## config.mk

```make
export PLATFORM = ihp-sg13g2
export DESIGN_NAME = dmx_uart_loader
export DESIGN_NICKNAME = d
export VERILOG_FILES = /design/src/rtl/dmx_uart_loader.sv
export SDC_FILE = /design/constraint.sdc
export NUM_CORES = 1
export LEC_CHECK = 0
export BUFFER_PORTS_ARGS = -buffer_cell sg13g2_buf_2
export CORE_UTILIZATION = 64
export DETAILED_ROUTE_END_ITERATION = 7
export PLACE_DENSITY = 0.87
export SLEW_MARGIN = 20
export SYNTH_ARGS = -nofsm -noshare
export SYNTH_HDL_FRONTEND = slang
export SYNTH_SLANG_ARGS = --single-unit
export TNS_END_PERCENT = 30
```

## constraint.sdc

```tcl
create_clock -name clock -period 2.6 [get_ports clock]
set_input_delay 0.13 -clock clock [delete_from_list [all_inputs] [get_ports clock]]
set_output_delay 0.13 -clock clock [all_outputs]
set_load 0.005 [all_outputs]
```

## src/rtl/dmx_uart_loader.sv

```systemverilog
// dmx_uart_loader: 8N1 UART receiver plus packet parser that turns framed
// channel-update packets (A5, ADDR_HI, ADDR_LO, COUNT, data...) into
// single-cycle writes to the 512-channel DMX universe RAM.
//
// Ports:
//   clock        system clock, rising edge
//   reset_n      asynchronous active-low reset
//   rx           asynchronous UART line, idle high
//   wr_en        one-cycle RAM write strobe
//   wr_addr      channel index 0..511, held between writes
//   wr_data      channel value, held between writes
//   frame_done   one-cycle pulse on the last data byte of a packet
//   err_frame    one-cycle pulse when a stop bit samples low
//   err_proto    one-cycle pulse on an ADDR_HI byte with bits 7:1 set
//   err_timeout  one-cycle pulse when a packet stalls too long between bytes
//   busy         high while the parser is not hunting for a sync byte
module dmx_uart_loader #(
    parameter int unsigned clock_hz       = 12000000,
    parameter int unsigned baud           = 115200,
    parameter int unsigned timeout_cycles = 120000
) (
    input  logic       clock,
    input  logic       reset_n,
    input  logic       rx,
    output logic       wr_en,
    output logic [8:0] wr_addr,
    output logic [7:0] wr_data,
    output logic       frame_done,
    output logic       err_frame,
    output logic       err_proto,
    output logic       err_timeout,
    output logic       busy
);

    localparam int unsigned DIV   = clock_hz / baud;
    localparam int unsigned BIT_W = $clog2(DIV + 1);
    localparam int unsigned TO_W  = $clog2(timeout_cycles + 1);

    typedef enum logic [1:0] {R_IDLE, R_START, R_DATA, R_STOP} rx_state_t;
    typedef enum logic [2:0] {P_HUNT, P_ADDR_HI, P_ADDR_LO, P_COUNT, P_DATA} p_state_t;

    rx_state_t        rx_state_q;
    p_state_t         p_state_q;
    logic             rx_meta_q, rx_sync_q, rx_prev_q;
    logic [BIT_W-1:0] bit_cnt_q;
    logic [2:0]       bit_idx_q;
    logic [7:0]       shift_q;
    logic             addr_hi_q;
    logic [9:0]       ptr_q;
    logic [8:0]       remain_q;
    logic [TO_W-1:0]  to_cnt_q;

    // A bit period expires when the down-counter reaches 1, so a reload
    // with DIV gives exactly DIV clocks between samples.
    logic rx_tick_c, byte_valid_c, frame_bad_c;
    assign rx_tick_c    = (bit_cnt_q == BIT_W'(1));
    assign byte_valid_c = (rx_state_q == R_STOP) && rx_tick_c && rx_sync_q;
    assign frame_bad_c  = (rx_state_q == R_STOP) && rx_tick_c && !rx_sync_q;

    // Synchronizer and 8N1 bit receiver
    always_ff @(posedge clock or negedge reset_n) begin
        if (!reset_n) begin
            rx_meta_q  <= 1'b1;
            rx_sync_q  <= 1'b1;
            rx_prev_q  <= 1'b1;
            rx_state_q <= R_IDLE;
            bit_cnt_q  <= '0;
            bit_idx_q  <= '0;
            shift_q    <= '0;
        end else begin
            rx_meta_q <= rx;
            rx_sync_q <= rx_meta_q;
            rx_prev_q <= rx_sync_q;
            case (rx_state_q)
                R_IDLE: begin
                    if (rx_prev_q && !rx_sync_q) begin
                        rx_state_q <= R_START;
                        bit_cnt_q  <= BIT_W'(DIV / 2);
                    end
                end
                R_START: begin
                    if (rx_tick_c) begin
                        if (rx_sync_q) begin
                            rx_state_q <= R_IDLE;   // glitch, not a start bit
                            bit_cnt_q  <= '0;
                        end else begin
                            rx_state_q <= R_DATA;
                            bit_cnt_q  <= BIT_W'(DIV);
                            bit_idx_q  <= '0;
                        end
                    end else begin
                        bit_cnt_q <= bit_cnt_q - 1'b1;
                    end
                end
                R_DATA: begin
                    if (rx_tick_c) begin
                        shift_q   <= {rx_sync_q, shift_q[7:1]};
                        bit_cnt_q <= BIT_W'(DIV);
                        bit_idx_q <= bit_idx_q + 1'b1;
                        if (bit_idx_q == 3'd7) begin
                            rx_state_q <= R_STOP;
                        end
                    end else begin
                        bit_cnt_q <= bit_cnt_q - 1'b1;
                    end
                end
                R_STOP: begin
                    if (rx_tick_c) begin
                        rx_state_q <= R_IDLE;
                        bit_cnt_q  <= '0;
                    end else begin
                        bit_cnt_q <= bit_cnt_q - 1'b1;
                    end
                end
                default: rx_state_q <= R_IDLE;
            endcase
        end
    end

    // Packet parser, inter-byte timeout and registered outputs
    always_ff @(posedge clock or negedge reset_n) begin
        if (!reset_n) begin
            p_state_q   <= P_HUNT;
            addr_hi_q   <= 1'b0;
            ptr_q       <= '0;
            remain_q    <= '0;
            to_cnt_q    <= '0;
            wr_en       <= 1'b0;
            wr_addr     <= '0;
            wr_data     <= '0;
            frame_done  <= 1'b0;
            err_frame   <= 1'b0;
            err_proto   <= 1'b0;
            err_timeout <= 1'b0;
            busy        <= 1'b0;
        end else begin
            wr_en       <= 1'b0;
            frame_done  <= 1'b0;
            err_frame   <= 1'b0;
            err_proto   <= 1'b0;
            err_timeout <= 1'b0;
            if (frame_bad_c) begin
                err_frame <= 1'b1;
                p_state_q <= P_HUNT;
                busy      <= 1'b0;
                to_cnt_q  <= '0;
            end else if (byte_valid_c) begin
                // A byte arriving wins over a timeout in the same clock.
                to_cnt_q <= '0;
                case (p_state_q)
                    P_HUNT: begin
                        if (shift_q == 8'hA5) begin
                            p_state_q <= P_ADDR_HI;
                            busy      <= 1'b1;
                        end
                    end
                    P_ADDR_HI: begin
                        if (shift_q[7:1] != 7'd0) begin
                            err_proto <= 1'b1;
                            p_state_q <= P_HUNT;
                            busy      <= 1'b0;
                        end else begin
                            addr_hi_q <= shift_q[0];
                            p_state_q <= P_ADDR_LO;
                        end
                    end
                    P_ADDR_LO: begin
                        ptr_q     <= {1'b0, addr_hi_q, shift_q};
                        p_state_q <= P_COUNT;
                    end
                    P_COUNT: begin
                        remain_q  <= (shift_q == 8'd0) ? 9'd256 : {1'b0, shift_q};
                        p_state_q <= P_DATA;
                    end
                    P_DATA: begin
                        // Pointer past 511 consumes the byte without writing.
                        if (!ptr_q[9]) begin
                            wr_en   <= 1'b1;
                            wr_addr <= ptr_q[8:0];
                            wr_data <= shift_q;
                        end
                        ptr_q    <= ptr_q + 1'b1;
                        remain_q <= remain_q - 1'b1;
                        if (remain_q == 9'd1) begin
                            frame_done <= 1'b1;
                            p_state_q  <= P_HUNT;
                            busy       <= 1'b0;
                        end
                    end
                    default: begin
                        p_state_q <= P_HUNT;
                        busy      <= 1'b0;
                    end
                endcase
            end else if (p_state_q == P_HUNT) begin
                to_cnt_q <= '0;
            end else if (to_cnt_q == TO_W'(timeout_cycles - 1)) begin
                err_timeout <= 1'b1;
                p_state_q   <= P_HUNT;
                busy        <= 1'b0;
                to_cnt_q    <= '0;
            end else begin
                to_cnt_q <= to_cnt_q + 1'b1;
            end
        end
    end

endmodule

```

# Yosys cells after proc, flatten, opt, wreduce, memory -nomap -nowiden
# Cells that the tools add are included.
dict set report totals {
  reg_bits 86
  latch_bits 0
  ramBits 0
  romBits 0
  input_bits 3
  wordCells 131
  mem_count 0
}
dict set report op_classes {
  addsub 5
  multipliers 0
  n_div 0
  order_cmp 0
  eq_ne 23
  shifts 0
  n_mux 57
  n_bitwise 3
  n_reduce_logical 23
}
# op count
set op_table {}
lappend op_table {{2-to-1 mux 17 bit} 4}
lappend op_table {{2-to-1 mux 7 bit} 5}
lappend op_table {{case mux 7 bit (4 select lines)} 1}
lappend op_table {{2-to-1 mux 3 bit} 9}
lappend op_table {{2-to-1 mux 1 bit} 24}
lappend op_table {{case mux 10 bit (2 select lines)} 1}
lappend op_table {{case mux 9 bit (2 select lines)} 1}
lappend op_table {{adder 17 x 1 -> 17 bit (second input constant)} 1}
lappend op_table {{== test 17 bit (second input constant)} 1}
lappend op_table {{AND reduction 4 bit} 4}
lappend op_table {{case mux 3 bit (5 select lines)} 1}
lappend op_table {{2-to-1 mux 2 bit} 7}
lappend op_table {{!= test 2 bit (second input constant)} 6}
lappend op_table {{adder 10 x 1 -> 10 bit (second input constant)} 1}
lappend op_table {{== test 9 x 1 -> 1 bit (second input constant)} 1}
lappend op_table {{2-to-1 mux 9 bit} 1}
lappend op_table {{subtractor 9 x 1 -> 9 bit (second input constant)} 1}
lappend op_table {{== test 8 bit (second input constant)} 1}
lappend op_table {{zero test 8 bit} 1}
lappend op_table {{!= test 4 bit (second input constant)} 2}
lappend op_table {{case mux 2 bit (4 select lines)} 1}
lappend op_table {{== test 7 x 1 -> 1 bit (second input constant)} 1}
lappend op_table {{nonzero test 7 bit} 1}
lappend op_table {{subtractor 7 x 1 -> 7 bit (second input constant)} 1}
lappend op_table {{other kinds (22)} 34}

# Depth between registers and ports, before layout
# Gate-level depths: netlist of run 1.
dict set report logic_depth {
  word_depth 5
  depth_mapped 8
  mapped_depth_nobuf 5
}

# Least setup slack after synthesis of run 1
# Ideal clock, no wire load.
dict set report synth_path {
  path_type {reg-to-reg}
  startpoint {reg bit_cnt_q[5]}
  endpoint {reg wr_data[2]}
  setup_time_ns 0.122
  arrival_ns 1.223
  path_slack_ns 1.255
  path_stages_with_launch 7
  synth_period_minus_slack_ns 1.345
  path_cell_list {dfrbpq_1 > or3_1 > buf_4 > or4_1 > nor3_2 > buf_8 > mux2_1}
}
dict set report synth_between {
  elab_chain_len 5
}
# element line_no
set synth_rtl {}
lappend synth_rtl {{start: declaration} 45} ;# logic [BIT_W-1:0] bit_cnt_q;
lappend synth_rtl {{start signal: assignment} 78} ;# bit_cnt_q <= BIT_W'(DIV / 2);
lappend synth_rtl {{start signal: assignment} 88} ;# bit_cnt_q <= BIT_W'(DIV);
lappend synth_rtl {{start signal: assignment} 92} ;# bit_cnt_q <= bit_cnt_q - 1'b1;
lappend synth_rtl {{== test 7 x 1 -> 1 bit (*)} 56} ;# assign rx_tick_c = (bit_cnt_q == BIT_W'(1));
lappend synth_rtl {{logical AND 1 bit (*)} {57, 58}}
lappend synth_rtl {{logical AND 1 bit} 58} ;# assign frame_bad_c = (rx_state_q == R_STOP) && rx_tick_c && !rx_sync_q;
lappend synth_rtl {{inverter 1 bit (no line)} --}
lappend synth_rtl {{AND reduction 4 bit (no line) (*)} --}
lappend synth_rtl {{end signal: assignment} 180} ;# wr_data <= shift_q;
lappend synth_rtl {{end: declaration} 27} ;# output logic [7:0] wr_data,
# Every way passes the cells marked *; elsewhere a longest branch is shown, timed or not.
# A chain may end at the register's enable or synchronous reset.

# Worst setup path in the final report of run 1
dict set report layout_path {
  startpoint {reg p_state_q[1]}
  endpoint {reg wr_data[4]}
}
dict set report layout_between {
  elab_chain_len 2
}
# element line_no
set layout_rtl {}
lappend layout_rtl {{start: declaration} 43} ;# p_state_t p_state_q;
lappend layout_rtl {{start signal: assignment} 123} ;# p_state_q <= P_HUNT;
lappend layout_rtl {{start signal: assignment} 144} ;# p_state_q <= P_HUNT;
lappend layout_rtl {{start signal: assignment} 153} ;# p_state_q <= P_ADDR_HI;
lappend layout_rtl {{== test 3 bit} 150} ;# case (p_state_q)
lappend layout_rtl {{AND reduction 4 bit (no line)} --}
# No other way between the ends.

==> results.yml, run 1 <==
floorplan:
  dieArea_um2: 20700
  io_pins: 26
  die_h_um: 144
  die_w_um: 144
  start_util_pct: 66.3
  core_um2: 11500
  rows: 28
  nWellTaps: 0
synth:
  syn_avg_cell_area_um2: 18.1
  syn-cell-area_um2: 7610
  syn_nets: 423
  synth-main-ff-cell: "dfrbpq_1"
  ys_seq_area_share_pct: 55.4
  post-synth-top-count-cell: "dfrbpq_1"
  synth_area_leaders: "dfrbpq_1 55%, mux2_1 6.4%, o21ai_1 4.1%"
  yosys.area.top_type: "dfrbpq_1"
  synth_commonest_cells: "86 x dfrbpq_1, 36 x nor2_1, 35 x nand2_1, 34 x o21ai_1, 30 x a21oi_1"
  syn_inst: 420
  yosys_warnings: 1
  synth_top_cell_area_share_pct: 55.4
  synth_cell_types: 32
  synth_seq_cells: 86
cells_and_area:
  diodes: 0
  nets: 481
  area_growth_pct: 9.61
  fin_util_pct: 72.6
  fin_area_um2: 8340
  drive_gt1_share_pct: 9.88
global_route:
  grt_pass1_wl_um: 19500
  track_usage_pct: 7.96
  grt_pass1_vias: 3177
  grt_remaining_overflow: 0
  antenna_found_initial: 0
  grt_max_degree: 17
worst_setup_path:
  cp.required_ns: 2.81
  crit_slowest_cell: "nor3_2"
  cp_top_family: "simple AND/OR/NAND/NOR gates"
  critPathKind: "flip-flop to flip-flop"
  worst_setup_path_start_kind: "flip-flop"
  crit_chain: "nor2_1, nand2_1, nor3_2, buf_1, mux2_1"
  crit_buf_inv: 1
  slowest_delay_ns: 0.36
  critPathMaxFanout: 8
  arrival_ns: 1.89
  endpoint_kind: "flip-flop"
clock_tree:
  clk_path_buf_depth: 2
  clk_pin_slew_ns: 0.04
  cts_tree: "done"
  clock_latency_ns: 0.33
  clkSinkCount: 86
  numCtsBuffers: 17
  cts_max_level: 4
  cts-resized-gates: 0
  cts_root_buf: "buf_4"
placed_design:
  dpl_cell_area_um2: 7880
  gp_congestion: 0.482
  portBuffers: 25
  hpwl_um: 8850
  pre_cts_ws_ns: 0.942
routing:
  vias: 3224
  dr.first_iter.drc_count: 317
  drc: 0
  viasPerCell: 6.63
  ant_nets: 0
  drtPass1Iterations: 4
  avgRoutedWirePerCell_um: 24.3
  drt-total-wl_um: 11800
pwr:
  cellPowerDensity_nw_per_um2: 346
  ir_worst_vdd_uv: 3740
  p_leak_uw: 0.243
timing:
  min_period_ns: 1.68
  hold_viol: 0
  finalMaxSlewViolations: 0
  finalCritPeriodShare_pct: 64.6
  slew_headroom_pct: 85.4
  tightest_slew_ns: 0.365
  rsz0062_at_grt: "false"
  setup_ws_ns: 0.921
  setup-tns-final_ns: 0
  fin_skew_ns: 0.00864
  fmax_ghz: 0.596
  drv_fanout: 1
  setup_viol: 0
job:
  maxCapViolations: 0
outcome:
  violations: "max-fanout violations"
  status: "finished with violations"
min_path:
  hold_class: "input pin to async pin"
## logic make-up (layout without fill, tap and decap cells)
kind of cell | Yosys count | in the layout | share of synthesized area, %
AOI/OAI and AO/OA | 84 | 84 | 10.8
xor gates and xnor gates | 19 | 19 | 3.62
buffers and inverters | 35 | 101 | 3.65
DFF | 86 | 86 | 55.4
muxes | 27 | 27 | 6.44
and+or+nand+nor | 169 | 169 | 20.1
## final timing paths
| kind | slack, ns | cells past startpoint | to | from |
|---|---|---|---|---|
| max | 0.92 | 5 | wr_data[4] | p_state_q[1] |
| min | 0.04 | 1 | to_cnt_q[1] | reset_n |
| max reg2reg | 0.92 | 5 | wr_data[4] | p_state_q[1] |
| min reg2reg | 0.20 | 0 | rx_sync_q | rx_meta_q |
| max in group asynchronous | 1.87 | 4 | wr_data[4] | reset_n |
| min in group clock | 0.20 | 0 | rx_sync_q | rx_meta_q |
## metrics by stage
stage / std cells / total power [µW] / hold WS, ns
final: 486 / 2890 / 0.0423
after global routing: 486 / 2980 / 0.0189
after CTS: 486 / 2910 / 0.0309
after detailed placement: 458 / 2100 / 0.191
after global placement: 458 / 2090 / 0.186
after floorplan: 420 / 2060 / 0.181
## cell usage in the layout, fill, tap and decap left out, drive strengths merged
cell type	count
or3	2
nor4	8
and4	4
buf	74
a22oi	9
and3	2
inv	26
dfrbpq	86
a21o	10
nand2	35
xnor2	10
nand3b	2
nand3	18
or4	4
nand4	7
mux2	27
xor2	9
nor2b	7
a21oi	30
nor3	17
nor2	38
o21ai	34
dlygate4sd3	1
or2	3
and2	9
a221oi	1
nand2b	13
## layout make-up
type                    instances  area, µm²
flip-flops and latches         86       4210
fillers                       498       3140
multi-input cells             299       3120
repair buffers                 58        475
clock buffers                  17        392
inverters                      16       87.1
clock inverters                10       54.4
## state kept, by name, indices dropped and copies added, names as in the netlist, 7 cells and up
| signal | count |
|---|---|
| to_cnt_q | 17 |
| ptr_q | 10 |
| remain_q | 9 |
| wr_addr | 9 |
| shift_q | 8 |
| wr_data | 8 |
| bit_cnt_q | 7 |
## routing by layer
| layer | vias to the layer above | GRT usage (%) | wire (µm) | share of wire (%) |
|---|---|---|---|---|
| Metal3 | 115 | 11.2 | 4840 | 41 |
| Metal4 | 0 | 0.264 | 609 | 5.2 |
| Metal5 | - | 0 | 0 | 0 |
| Metal2 | 1454 | 21.8 | 6380 | 54 |
| Metal1 | 1655 | - | - | - |
## report_power, final
| group | switching [µW] | internal (µW) |
|---|---|---|
| sequential | 40.0 | 1870 |
| combinational | 100 | 75.0 |
| clock | 325 | 475 |
| total | 465 | 2420 |
## what timing repair did
item                                    in CTS  in global routing
endpoints found under the setup margin       0                  0
hold buffers                                 1                  0
hold endpoints to repair                     1                  0
setup buffers                                0                  0
No activity file was read; power rests on OpenSTA's default activity.
==> run 2: changes to the inputs <==
--- a/config.mk
+++ b/config.mk
@@ -6,9 +6,9 @@
 export NUM_CORES = 1
 export LEC_CHECK = 0
 export BUFFER_PORTS_ARGS = -buffer_cell sg13g2_buf_2
-export CORE_UTILIZATION = 64
+export CORE_UTILIZATION = 54
 export DETAILED_ROUTE_END_ITERATION = 7
-export PLACE_DENSITY = 0.87
+export PLACE_DENSITY = 0.78
 export SLEW_MARGIN = 20
 export SYNTH_ARGS = -nofsm -noshare
 export SYNTH_HDL_FRONTEND = slang
==> constraint.sdc (replaced) <==
create_clock -name clock -period 1.35 [get_ports clock]
set_input_delay 0.0675 -clock clock [delete_from_list [all_inputs] [get_ports clock]]
set_output_delay 0.0675 -clock clock [all_outputs]
set_load 0.005 [all_outputs]
==> run 2 against run 1 <==
Effect of this change: combinational power is 120% higher; die area is 14% higher; largest power group unchanged; critical endpoint is now remain_q[1]; the flow still finishes with violations (max-fanout violations); setup slack worse by 0.86 ns; flip-flop and latch count stayed put; clock-buffer cell count stayed put; critical path type unchanged.
==> results.yml, run 2 (synthesized netlist as in run 1, its figures left out) <==
job:
  maxCapViolations: 0
placed_design:
  gp_congestion: 0.466
  portBuffers: 25
  placed_cells: 493
  hpwl_um: 9390
pwr:
  cellPowerDensity_nw_per_um2: 648
  p_leak_uw: 0.368
  total_power_uw: 5640
  ir_worst_vdd_uv: 6210
min_path:
  hold_path.startpoint: "rx_meta_q"
  hold_end: "rx_sync_q"
  hold_depth: 0
  hold_class: "flip-flop to flip-flop"
floorplan:
  nWellTaps: 0
  rows: 31
  die_w_um: 154
  dieArea_um2: 23600
  core_um2: 13800
  io_pins: 26
  start_util_pct: 55.0
  die_h_um: 154
clock_tree:
  cts_setup_buffers: 0
  clk_path_buf_depth: 2
  clkSinkCount: 86
  clk_pin_slew_ns: 0.04
  cts_tree: "done"
  cts_root_buf: "buf_4"
  numCtsBuffers: 17
  cts_max_level: 4
  clock_latency_ns: 0.34
global_route:
  track_usage_pct: 7.66
  grt_pass1_vias: 3316
  grt_remaining_overflow: 0
  grt_pass1_wl_um: 20900
  antenna_found_initial: 0
  grt_max_degree: 17
timing:
  finalMaxSlewViolations: 0
  fmax_ghz: 0.778
  finalCritPeriodShare_pct: 95.2
  fin_skew_ns: 0.00414
  setup_viol: 0
  drv_fanout: 1
  min_period_ns: 1.29
  setup-tns-final_ns: 0
  hold_viol: 0
  rsz0062_at_grt: "true"
  slew_headroom_pct: 87.7
  tightest_slew_ns: 0.308
  whs_ns: 0.198
cells_and_area:
  nets: 517
  stdcell_count: 522
  layout_commonest_cell: "dfrbpq_1"
  fin_util_pct: 63.0
  largest_reg_flops: 17
  diodes: 0
  regMostFlops: "to_cnt_q"
  area_growth_pct: 14.5
  final_cell_mix: "83 x dfrbpq_1, 51 x buf_1, 37 x buf_2"
  reg_top3: "to_cnt_q x17, ptr_q x10"
  drive_gt1_share_pct: 13.2
  final.fill_count: 689
routing:
  vias: 3349
  routed-wl-metal3_um: 5200
  viasPerCell: 6.42
  highest_layer: "Metal4"
  drc: 0
  drtPass1Iterations: 4
  dr.first_iter.drc_count: 317
  metal4WireLength_um: 443
  avgRoutedWirePerCell_um: 24.2
  wl_metal2_um: 7000
  ant_nets: 0
  drt-total-wl_um: 12600
worst_setup_path:
  reg2reg_slack_ns: 0.06
  reg2reg_to: "remain_q[1]"
  cp.required_ns: 1.56
  critPathMaxFanout: 7
  endpoint_kind: "flip-flop"
  critPathKind: "flip-flop to flip-flop"
  r2r_cells: 6
  worst_setup_path_start_kind: "flip-flop"
  timing.rr.start: "bit_cnt_q[5]"
  arrival_ns: 1.49
outcome:
  violations: "max-fanout violations"
  status: "finished with violations"
run 2: cell types whose count changed in the layout (fill, tap and decap cells not counted), moves of 3 or more:
cell      delta
buf_1       +19
buf_2       +12
dfrbpq_1     -3
buf_8        +3
dfrbpq_2     +3
run 2: where the power goes:
part	switching, µW	total [µW]	internal (µW)
sequential	51.9	3670	3610
clock	670	1590	916
combinational	223	390	167
total	945	5640	4700
run 2: worst max path at each step:
stage               cells past startpoint    startpoint            to
floorplan                               6  bit_cnt_q[5]    wr_data[2]
global placement                        6  bit_cnt_q[5]      ptr_q[7]
detailed placement                      6  bit_cnt_q[5]      ptr_q[8]
CTS                                     6  bit_cnt_q[5]      ptr_q[8]
global route                            6   to_cnt_q[1]  to_cnt_q[13]
finish                                  6  bit_cnt_q[5]   remain_q[1]
run 2: worst max-delay path, cell delays in order, from the launching register on:
cell,delay [ns]
dfrbpq_2,0.19
or3_1,0.19
or4_1,0.31
nor2_2,0.16
buf_2,0.14
a21oi_1,0.07
a21oi_1,0.08
run 2: per-layer routing:
layer   track usage (%)  up-vias
Metal5                0        -
Metal4                0        0
Metal3             11.0       88
Metal2             20.8     1527
Metal1                -     1734
run 2: cell type report:
class                   instances  area, µm²  area share [%]
clock buffers                  17        392            4.50
clock inverters                10       54.4           0.625
repair buffers                 94        824            9.45
inverters                      16       87.1            1.00
flip-flops and latches         86       4220            48.4
multi-input cells             299       3140            36.0
run 2: what timing repair did:
item | 4_1_cts | 5_1_grt
hold buffers | 2 | 0
resized for setup | 0 | 12
hold endpoints to repair | 6 | 0
setup endpoints to repair | 0 | 29
run 2: metrics by stage:
stage	setup slack, ns	instance area, µm²
final	0.0645	8710
after global routing	-0.0166	8710
after CTS	0.0167	8670
after detailed placement	0.0320	8190
after global placement	0.0758	8190
after floorplan	0.00526	7610
==> run 3: changes to the inputs <==
--- a/config.mk
+++ b/config.mk
@@ -5,7 +5,7 @@
 export SDC_FILE = /design/constraint.sdc
 export NUM_CORES = 1
 export LEC_CHECK = 0
-export BUFFER_PORTS_ARGS = -buffer_cell sg13g2_buf_2
+export BUFFER_PORTS_ARGS = -buffer_cell sg13g2_buf_4
 export CORE_UTILIZATION = 54
 export DETAILED_ROUTE_END_ITERATION = 7
 export PLACE_DENSITY = 0.78
==> run 3 against run 2 <==
Effect of this change: critical path depth is 1 lower; setup slack got worse by 0.0093 ns; non-clock buffer count grew 9; largest cell class unchanged; the run still ends with max-fanout violations unresolved; critical endpoint is now addr_hi_q; maximum frequency decreased by 0.72%; clock skew fell by 0.0013 ns; core utilization is 1.4 points higher; total power down 0.23%.
==> results.yml, run 3 (synthesized netlist as in run 1, its figures left out) <==
global_route:
  grt_max_degree: 17
  grt_pass1_wl_um: 20300
  grt_remaining_overflow: 0
  grt_pass1_vias: 3368
  antenna_found_initial: 0
  track_usage_pct: 7.36
timing:
  min_period_ns: 1.29
  fmax_ghz: 0.772
  finalCritPeriodShare_pct: 95.9
  tightest_slew_ns: 0.346
  finalMaxSlewViolations: 0
  drv_fanout: 1
  rsz0062_at_grt: "true"
  slew_headroom_pct: 86.2
  whs_ns: 0.198
  setup_viol: 0
  fin_skew_ns: 0.00283
  hold_viol: 0
  setup-tns-final_ns: 0
pwr:
  internal_power_uw: 4700
  power.share.clock_pct: 27.5
  p_switching_uw: 929
  ir_worst_vdd_uv: 8760
  combPwrFrac_pct: 7.3
  p_leak_uw: 0.364
  p_sw_share_pct: 16.5
  cellPowerDensity_nw_per_um2: 632
  p_seq_share_pct: 65.2
  total_power_uw: 5630
min_path:
  hold_class: "flip-flop to flip-flop"
job:
  maxCapViolations: 0
clock_tree:
  cts_root_buf: "buf_4"
  clock_latency_ns: 0.33
  clkSinkCount: 86
  numCtsBuffers: 17
  cts_max_level: 4
  clk_path_buf_depth: 2
  cts_tree: "done"
  clk_pin_slew_ns: 0.03
cells_and_area:
  final.fill_count: 662
  area_growth_pct: 17.1
  multiInputGateArea_um2: 3160
  largest_reg_flops: 17
  drive_gt1_share_pct: 12.6
  stdcell_count: 531
  reg_top3: "to_cnt_q x17, ptr_q x10"
  regMostFlops: "to_cnt_q"
  final_cell_mix: "86 x dfrbpq_1, 61 x buf_1, 35 x nand2_1, 35 x nor2_1, 34 x o21ai_1"
  nets: 526
  fin_util_pct: 64.4
  diodes: 0
  layout_commonest_cell: "dfrbpq_1"
  regArea_um2: 4210
floorplan:
  start_util_pct: 55.0
  die_h_um: 154
  die_w_um: 154
  dieArea_um2: 23600
  nWellTaps: 0
  core_um2: 13800
  rows: 31
  io_pins: 26
routing:
  viasPerCell: 6.39
  ant_nets: 0
  vias: 3392
  avgRoutedWirePerCell_um: 23.3
  drtPass1Iterations: 4
  drc: 0
  drt-total-wl_um: 12400
  dr.first_iter.drc_count: 213
placed_design:
  placed_cells: 496
  gp_congestion: 0.476
  portBuffers: 25
  hpwl_um: 9390
outcome:
  status: "finished with violations"
  violations: "max-fanout violations"
worst_setup_path:
  arrival_ns: 1.51
  critPathMaxFanout: 4
  slowest_delay_ns: 0.30
  critPathKind: "flip-flop to flip-flop"
  crit_chain: "or3_1, or4_1, buf_1, nor4_2, mux2_1"
  worst_setup_path_start_kind: "flip-flop"
  endpoint_kind: "flip-flop"
  crit_slowest_cell: "or4_1"
  cp.required_ns: 1.57
-- run 3: cell count changes in the layout (fill, tap and decap cells not counted), sizes merged --
| cell | change |
|---|---|
| buf | +9 |
-- run 3: through the flow --
stage | cell area [µm²] | setup WS (ns)
2_1_floorplan | 7610 | 0.00526
3_5_place_dp | 8340 | 0.0135
4_1_cts | 8830 | 0.00671
5_1_grt | 8910 | -0.0119
6_report | 8910 | 0.0551
3_3_place_gp | 8340 | 0.0478
-- run 3: final cells by class --
cell class | instances | area share (%)
flip-flops and latches | 86 | 47.3
repair buffers | 103 | 11.3
inverters | 16 | 0.977
clock buffers | 17 | 4.40
multi-input cells | 299 | 35.4
clock inverters | 10 | 0.611
-- run 3: path summary, 6_finish.rpt --
check | startpoint | end | slack, ns | cells past startpoint
max | bit_cnt_q[5] | addr_hi_q | 0.06 | 5
min | rx_meta_q | rx_sync_q | 0.20 | 0
max reg2reg | bit_cnt_q[5] | addr_hi_q | 0.06 | 5
min reg2reg | rx_meta_q | rx_sync_q | 0.20 | 0
max in group asynchronous | reset_n | shift_q[6] | 0.52 | 4
min in group asynchronous | reset_n | wr_en | 0.31 | 2
-- run 3: power by group through the flow --
stage                     sequential [µW]  combinational (µW)  clock [µW]
after global placement               3700                 370           0
final                                3670                 410        1550
after global routing                 3680                 455        1700
after detailed placement             3700                 385           0
after floorplan                      3700                 268           0
after CTS                            3670                 396        1580
-- run 3: layer usage --
metal	wire length, µm	up-vias	global-route usage, %
Metal1	-	1750	-
Metal2	6640	1524	19.8
Metal3	5110	118	10.6
Metal4	636	0	0.155
Metal5	0	-	0
-- run 3: what timing repair did --
action,in CTS,in global routing
endpoints found under the hold margin,2,0
setup endpoints to repair,3,44
gates resized for setup,1,10
hold buffers,2,0
setup buffers,0,6
pin swaps,0,5
-- run 3: critical path: cells and delay by family, from the launching register on --
kind,cells,cell delay [ns]
flip-flops,1,0.20
AND/OR/NAND/NOR,3,0.67
buffers and inverters,1,0.12
multiplexers,1,0.19
